$ cat src/rtl/blink_pkg.sv
// Shared types and default timing for the status-LED blink arbiter.
package blink_pkg;

  typedef enum logic [1:0] {IDLE, ON, OFF, GAP} blink_state_t;

  localparam int unsigned CLK_HZ         = 50_000_000;
  localparam int unsigned TICK_DIV_100MS = CLK_HZ / 10;

  function automatic int unsigned max3(input int unsigned a, input int unsigned b,
                                       input int unsigned c);
    int unsigned m;
    m = (a > b) ? a : b;
    return (m > c) ? m : c;
  endfunction

endpackage

$ cat src/rtl/blink_tick_gen.sv
// Free-running divider: one-cycle tick every TICK_DIV clocks after a clear.
module blink_tick_gen
  import blink_pkg::*;
#(
  parameter int unsigned TICK_DIV = TICK_DIV_100MS
) (
  input  logic clk50m,
  input  logic reset_n,
  input  logic clr,
  output logic tick
);

  localparam int unsigned CW = (TICK_DIV > 1) ? $clog2(TICK_DIV) : 1;
  localparam logic [CW-1:0] CNT_MAX = CW'(TICK_DIV - 1);

  logic [CW-1:0] cnt_q;

  always_ff @(posedge clk50m or negedge reset_n) begin
    if (!reset_n) begin
      cnt_q <= '0;
    end else if (clr || (cnt_q == CNT_MAX)) begin
      cnt_q <= '0;
    end else begin
      cnt_q <= cnt_q + CW'(1);
    end
  end

  assign tick = (cnt_q == CNT_MAX);

endmodule

$ cat src/rtl/led_blink_arbiter.sv
// Round-robin arbiter sharing one status LED; plays a burst of blinks per grant,
// followed by a fixed dark gap.
module led_blink_arbiter
  import blink_pkg::*;
#(
  parameter int unsigned NUM_REQ   = 4,
  parameter int unsigned CNT_W     = 4,
  parameter int unsigned TICK_DIV  = TICK_DIV_100MS,
  parameter int unsigned ON_TICKS  = 2,
  parameter int unsigned OFF_TICKS = 3,
  parameter int unsigned GAP_TICKS = 10
) (
  input  logic                              clk50m,
  input  logic                              reset_n,
  input  logic [NUM_REQ-1:0]                req_valid,
  input  logic [NUM_REQ-1:0][CNT_W-1:0]     req_count,
  output logic [NUM_REQ-1:0]                req_ready,
  output logic                              busy,
  output logic [$clog2(NUM_REQ)-1:0]        grant_id,
  output logic                              done,
  output logic                              led
);

  localparam int unsigned ID_W      = $clog2(NUM_REQ);
  localparam int unsigned MAX_TICKS = max3(ON_TICKS, OFF_TICKS, GAP_TICKS);
  localparam int unsigned PH_W      = $clog2(MAX_TICKS + 1);

  blink_state_t     state_q;
  logic [ID_W-1:0]  rr_q, grant_q, winner;
  logic [CNT_W-1:0] remaining_q, rem_dec;
  logic [PH_W-1:0]  phase_q, phase_lim;
  logic             led_q, busy_q, done_q;
  logic             found, accept, tick, phase_end;
  int unsigned      idx;

  // Rotating priority search starting just after the last winner.
  always_comb begin
    found  = 1'b0;
    winner = '0;
    idx    = 0;
    for (int unsigned i = 1; i <= NUM_REQ; i++) begin
      idx = 32'(rr_q) + i;
      if (idx >= NUM_REQ) idx = idx - NUM_REQ;
      if (!found && req_valid[idx[ID_W-1:0]]) begin
        found  = 1'b1;
        winner = idx[ID_W-1:0];
      end
    end
  end

  assign accept = reset_n && (state_q == IDLE) && found;

  always_comb begin
    req_ready = '0;
    if (accept) req_ready[winner] = 1'b1;
  end

  always_comb begin
    case (state_q)
      OFF:     phase_lim = PH_W'(OFF_TICKS - 1);
      GAP:     phase_lim = PH_W'(GAP_TICKS - 1);
      default: phase_lim = PH_W'(ON_TICKS - 1);
    endcase
  end

  assign phase_end = tick && (phase_q == phase_lim);
  assign rem_dec   = (remaining_q != '0) ? remaining_q - CNT_W'(1) : '0;

  blink_tick_gen #(
    .TICK_DIV (TICK_DIV)
  ) u_tick_gen (
    .clk50m  (clk50m),
    .reset_n (reset_n),
    .clr     (accept),
    .tick    (tick)
  );

  always_ff @(posedge clk50m or negedge reset_n) begin
    if (!reset_n) begin
      state_q     <= IDLE;
      led_q       <= 1'b0;
      busy_q      <= 1'b0;
      done_q      <= 1'b0;
      grant_q     <= '0;
      rr_q        <= ID_W'(NUM_REQ - 1);
      remaining_q <= '0;
      phase_q     <= '0;
    end else begin
      done_q <= 1'b0;
      unique case (state_q)
        IDLE: begin
          if (accept) begin
            remaining_q <= req_count[winner];
            grant_q     <= winner;
            rr_q        <= winner;
            phase_q     <= '0;
            if (req_count[winner] == '0) begin
              done_q <= 1'b1;
            end else begin
              state_q <= ON;
              led_q   <= 1'b1;
              busy_q  <= 1'b1;
            end
          end
        end
        ON, OFF, GAP: begin
          if (phase_end) begin
            phase_q <= '0;
            if (state_q == ON) begin
              remaining_q <= rem_dec;
              led_q       <= 1'b0;
              state_q     <= (rem_dec == '0) ? GAP : OFF;
            end else if (state_q == OFF) begin
              led_q   <= 1'b1;
              state_q <= ON;
            end else begin
              busy_q  <= 1'b0;
              done_q  <= 1'b1;
              state_q <= IDLE;
            end
          end else if (tick) begin
            phase_q <= phase_q + PH_W'(1);
          end
        end
        default: state_q <= IDLE;
      endcase
    end
  end

  assign led      = led_q;
  assign busy     = busy_q;
  assign done     = done_q;
  assign grant_id = grant_q;

endmodule

$ cat config.mk
export PLATFORM = asap7
export DESIGN_NAME = led_blink_arbiter
export DESIGN_NICKNAME = d
export VERILOG_FILES = /design/src/rtl/blink_pkg.sv /design/src/rtl/blink_tick_gen.sv /design/src/rtl/led_blink_arbiter.sv
export SDC_FILE = /design/constraint.sdc
export NUM_CORES = 1
export LEC_CHECK = 0
export BUFFER_PORTS_ARGS = -buffer_cell BUFx3_ASAP7_75t_R
export CAP_MARGIN = 20
export CORE_MARGIN = 1
export CORE_UTILIZATION = 50
export CORNER = WC
export DETAILED_ROUTE_END_ITERATION = 10
export GPL_TIMING_DRIVEN = 1
export PLACE_DENSITY = 0.82
export SLEW_MARGIN = 20
export SYNTH_ARGS = -nofsm -noshare
export SYNTH_HDL_FRONTEND = slang
export SYNTH_SLANG_ARGS = --single-unit
$ cat constraint.sdc
# times in ps, capacitances in fF
create_clock -name clk50m -period 720 [get_ports clk50m]
set_input_delay 144 -clock clk50m [delete_from_list [all_inputs] [get_ports clk50m]]
set_output_delay 144 -clock clk50m [all_outputs]
set_load 0.5 [all_outputs]
; Word-level counts from Yosys, hierarchy flattened
; Cells that the tools add are included.
[word_totals]
wordCells = 124
ff_bits = 40
[classes]
reduce_logical = 22
addsub = 11
muxes = 59
eq_ne = 13
magnitude_cmp = 10
[ops]
columns = op, n
row1 = $mux 4, 9
row2 = $mux 1, 24
row3 = $mux 2, 12
row4 = $pmux 4 s2, 3
row5 = $add 23x1->23 const B, 1
row6 = $eq 23x23->1 const B, 1
row7 = $mux 23, 1
row8 = $lt 2x3->1 const B, 5
row9 = $ne 2x2->1 const B, 5
row10 = $ge 3x3->1 const B, 3
row11 = $bmux 1 s2, 4
row12 = $bmux 4 s2, 1
row13 = $logic_not 4->1, 2
row14 = $sub 2x1->2 const B, 4
row15 = $logic_and 1x1->1, 7
row16 = $add 2x2->3 const B, 2
row17 = $ne 3x3->1 const B, 2
row18 = $pmux 1 s2, 3
row19 = $reduce_and 3->1, 2
row20 = $reduce_and 5->1, 1
row21 = $add 2x3->4 const B, 1
row22 = $add 4x1->4 const B, 1
row23 = $eq 2x2->1 const B, 2
row24 = $eq 4x4->1, 1
row25 = other kinds (15), 18

; Logic depth before layout (Yosys ltp)
[depth]
depth_word = 21
ltp_mapped = 9
ltp_nobuf = 7

; Cells and area by module
; Synthesis repeated with hierarchy kept, for this count alone.
[hier_totals]
hier_cells = 276
area_unflattened_um2 = 38.477
[modules_own_cells]
columns = module, n_inst, cells_per_inst, area_per_inst_um2, seq_area_each_um2
row1 = blink_tick_gen, 1, 134, 19.581, 8.719
row2 = led_blink_arbiter, 1, 142, 18.896, 6.444

; Least setup slack after synthesis
; OpenSTA, ideal clock, no wires.
[synth_path]
path_kind = register to register
startpoint = register u_tick_gen.cnt_q[0]
endpoint = register u_tick_gen.cnt_q[22]
path_buffers = 0
path_stages_with_launch = 8
setup_time_ps = 33.3
arrival_time_ps = 565.1
required_time_ps = 686.7
slack_ps = 121.6
path_cell_list = DFFASRHQNx1 > OR5x2 > OR5x2 > OR4x2 > OR3x1 > OR3x1 > XNOR2x1 > AND2x4
[synth_between]
elab_chain_len = 3
[synth_rtl]
columns = item, line_no
row1 = start: declaration, blink_tick_gen.sv:16  ; logic [CW-1:0] cnt_q;
row2 = start signal: assignment, blink_tick_gen.sv:24  ; cnt_q <= cnt_q + CW'(1);
row3 = branches (longest 2 deep; another with $add 23x1->23), n/a
row4 = $mux 23 (*), blink_tick_gen.sv:21  ; end else if (clr || (cnt_q == CNT_MAX)) begin
; Mark *: on every way between the ends.
; A chain may end at the register's enable or synchronous reset.

; Final worst setup path
[layout_path]
startpoint = register state_q[0]
endpoint = output req_ready[0]
[layout_between]
elab_chain_len = 4
[layout_rtl]
columns = item, line_no
row1 = start: declaration, led_blink_arbiter.sv:28  ; blink_state_t state_q;
row2 = start signal: assignment, led_blink_arbiter.sv:112  ; state_q <= (rem_dec == '0) ? GAP : OFF;
row3 = $logic_not 2->1, led_blink_arbiter.sv:51  ; assign accept = reset_n && (state_q == IDLE) && found;
row4 = $logic_and 1x1->1 (2 in series), led_blink_arbiter.sv:51
row5 = $mux 4, led_blink_arbiter.sv:55  ; if (accept) req_ready[winner] = 1'b1;
row6 = end: declaration, led_blink_arbiter.sv:17  ; output logic [NUM_REQ-1:0] req_ready,
; No other way between the ends.

==> impl_metrics.yaml <==
critical_path:
  required_ps: 576
  crit_buf_inv: 1
  end_kind: "output pin"
  crit_type: "flop to output pin"
  worstSetupPathDepth: 4
  cpMostUsedCell: "AND3x1"
  reg2regPathDepth: 7
  regToRegSetupSlack_ps: 100
  critPathArrivalTime_ps: 529
  crit_chain: "AND2x2, AND3x1, AND3x1, BUFx3"
  crit_slowest_cell: "DFFASRHQNx1"
  slowest_delay_ps: 142
  startpoint_type: "flop"
  path_max_fanout: 16
  r2r_end: "u_tick_gen.cnt_q[22]$_DFF_PN0_"
  r2r-start: "u_tick_gen.cnt_q[0]$_DFF_PN0_"
  path_delay_family: "simple AND/OR/NAND/NOR gates"
routing:
  drc: 0
  firstDrtPassIters: 4
  routed_wl_um: 611
  vias: 2569
  drt-m2-wl_um: 226
  dr_wl_m4_um: 63
  wl_per_cell_um: 1.61
  m3_length_um: 306
  viasPerCell: 6.76
  drtIter0Drc: 53
  ant_nets: 0
finish:
  fill_cells: 360
  nets: 340
  drive_gt1_frac: 0.280
  area_delta_synth_final_pct: 17.5
  multiInputGateArea_um2: 18.9
  n_antenna_cell: 0
  regArea_um2: 15.2
global_routing:
  grt_overflow_total: 0
  grt_max_degree: 25
  grt_pass1_vias: 2454
  gr-usage-all-layers: 0.0711
  grt_pass1_wl_um: 1050
pwr:
  p_leak_nw: 415
  p_seq_frac: 0.436
  p_int_mw: 0.110
  vdd_drop_max_v: 0.00105
  power_frac_comb: 0.399
  p_clk_frac: 0.165
  switching_share: 0.360
  switching_power_mw: 0.0619
  pwr_density_cell_nw_per_um2: 4080
logic_synthesis:
  synth-main-ff-cell: "DFFASRHQNx1"
  synth_async_sr_flop_share: 1.00
  synth.distinct_cells: 34
  synthCells: 250
  avgSynthCellArea_um2: 0.143
  synth_top_area_share: 0.423
  synth_top_area_cell: "DFFASRHQNx1"
  synth_common_cells: "DFFASRHQNx1, AND3x1, NAND2x1, INVx1"
  yosysWarnings: 1
  yosysMostFrequentCell: "DFFASRHQNx1"
  synthTopCellsByArea: "DFFASRHQNx1, AND3x1, NAND2x1"
  synth-seq-area-share: 0.423
  synth.cell_area_um2: 35.8
  synth-seq-cells: 40
sta:
  period_minus_slack_ps: 673
  setup_ws_ps: 46.7
  setup_viol: 0
  finClkSkew_ps: 10.4
  fin_crit_sh: 0.935
  slew_viol_final: 0
  fin_tns_setup_ps: 0
  hold_viol_final: 0
  fmax_mhz: 1490
  rsz0062_at_grt: "false"
  max_slew_margin: 0.333
  max_slew.worst_pin.slew_ps: 214
clocking:
  clockBufferDepth: 2
  h-tree-depth: 2
  path_clk_slew_ps: 53
  cts_root_buf: "BUFx2"
  cts_made_buffers: 5
  cts.sinks: 40
  cts_hold_buf: 0
  cts_setup_buffers: 0
  insertion_delay_ps: 80
  cts_resized: 0
  cts_tree: "built"
floorplanning:
  die-height_um: 10.5
  io_pins: 31
  core_area_um2: 70.5
  die_area_um2: 110
  die_x_um: 10.5
  start_util: 0.508
  num_rows: 31
place:
  dp_hpwl_um: 475
  portBuffers: 30
  finalWeightedCongestion: 0.565
  dpl_worst_slack_ps: 105
flow_run:
  drv_cap: 0
hold_path:
  min_path_type: "input pin to async pin"
run_status:
  outcome: "completed"
==> cell families after synthesis <==
kind of cell / Yosys count / synth area share
simple gates: 115 / 0.297
compound gates: 58 / 0.214
flops: 40 / 0.423
buf+inv: 32 / 0.0472
xor+xnor: 4 / 0.0183
other cells: 1 / 0.00122
==> cell type report <==
type / count / area share
inverters: 22 / 0.0229
tie cells: 40 / 0.0416
multi-input cells: 177 / 0.450
repair buffers: 32 / 0.0658
flip-flops and latches: 40 / 0.360
clock buffers: 7 / 0.0170
well taps: 62 / 0.0429
==> sequential cells by signal (all words and copies together), names as in the netlist <==
name,count
done,1
busy,1
led,1
state_q,2
grant_id,2
rr_q,2
u_tick_gen.cnt_q,23
remaining_q,4
phase_q,4
==> metal layers <==
metal  track usage  part of all wire
M4          0.0272              0.10
M2           0.158              0.37
M6               0                 0
M3           0.144              0.50
M7               0                 0
M5          0.0191             0.023
==> stage by stage <==
| step | utilization | total power [mW] | hold WS [ps] | area, um^2 | instances |
|---|---|---|---|---|---|
| floorplan | - | 0.132 | 79.9 | 37.5 | 289 |
| global placement | 0.587 | 0.143 | 84.3 | 41.4 | 373 |
| detailed placement | 0.587 | 0.145 | 85.0 | 41.4 | 373 |
| CTS | 0.597 | 0.172 | 54.2 | 42.1 | 380 |
| global route | 0.597 | 0.179 | 48.5 | 42.1 | 380 |
| finish | 0.597 | 0.172 | 56.6 | 42.1 | 380 |
==> worst max-delay path by stage <==
stage / startpoint / end / slack, ps
2_1_floorplan: u_tick_gen.cnt_q[0]$_DFF_PN0_ / u_tick_gen.cnt_q[22]$_DFF_PN0_ / 122
3_3_place_gp: u_tick_gen.cnt_q[0]$_DFF_PN0_ / u_tick_gen.cnt_q[22]$_DFF_PN0_ / 112
3_5_place_dp: u_tick_gen.cnt_q[0]$_DFF_PN0_ / u_tick_gen.cnt_q[22]$_DFF_PN0_ / 105
4_1_cts: state_q[0]$_DFFE_PN0P_ / req_ready[3] / 50
5_1_grt: state_q[0]$_DFFE_PN0P_ / req_ready[0] / 27
6_report: state_q[0]$_DFFE_PN0P_ / req_ready[0] / 47
==> worst register-to-register path, delay by kind of cell (launching register included) <==
kind | cells | stage delay, ps
flops | 1 | 124
simple gates | 6 | 452
xor+xnor | 1 | 23
==> power by group through the flow <==
stage / clock network [mW] / logic (mW) / registers (mW)
final: 0.0283 / 0.0687 / 0.0749
after global routing: 0.0302 / 0.0725 / 0.0760
after CTS: 0.0287 / 0.0689 / 0.0748
after detailed placement: 0 / 0.0688 / 0.0762
after global placement: 0 / 0.0678 / 0.0756
after floorplan: 0 / 0.0580 / 0.0738
==> cell usage in the layout, fill, tap and decap left out, types with 2 or more instances in the layout <==
| cell | Yosys | final |
|---|---|---|
| DFFASRHQNx1 | 40 | 40 |
| TIEHIx1 | 1 | 40 |
| AND3x1 | 34 | 34 |
| BUFx3 | 0 | 30 |
| NAND2x1 | 24 | 24 |
| INVx1 | 22 | 22 |
| OR3x1 | 13 | 13 |
| AO21x1 | 13 | 13 |
| OA211x2 | 11 | 11 |
| AND2x2 | 10 | 10 |
| NOR2x1 | 8 | 8 |
| OAI21x1 | 8 | 8 |
| AO211x2 | 8 | 8 |
| BUFx2 | 10 | 7 |
| OR2x2 | 6 | 6 |
| AOI21x1 | 6 | 6 |
| AND4x1 | 5 | 5 |
| OR4x1 | 3 | 3 |
| OR4x2 | 3 | 3 |
| OR2x4 | 3 | 3 |
| AO22x1 | 3 | 3 |
| OR5x2 | 2 | 2 |
| AND5x1 | 2 | 2 |
| XNOR2x2 | 2 | 2 |
| AOI22x1 | 2 | 2 |
| AO32x1 | 2 | 2 |
| BUFx8 | 0 | 2 |
(Power assumes the default switching activity.)
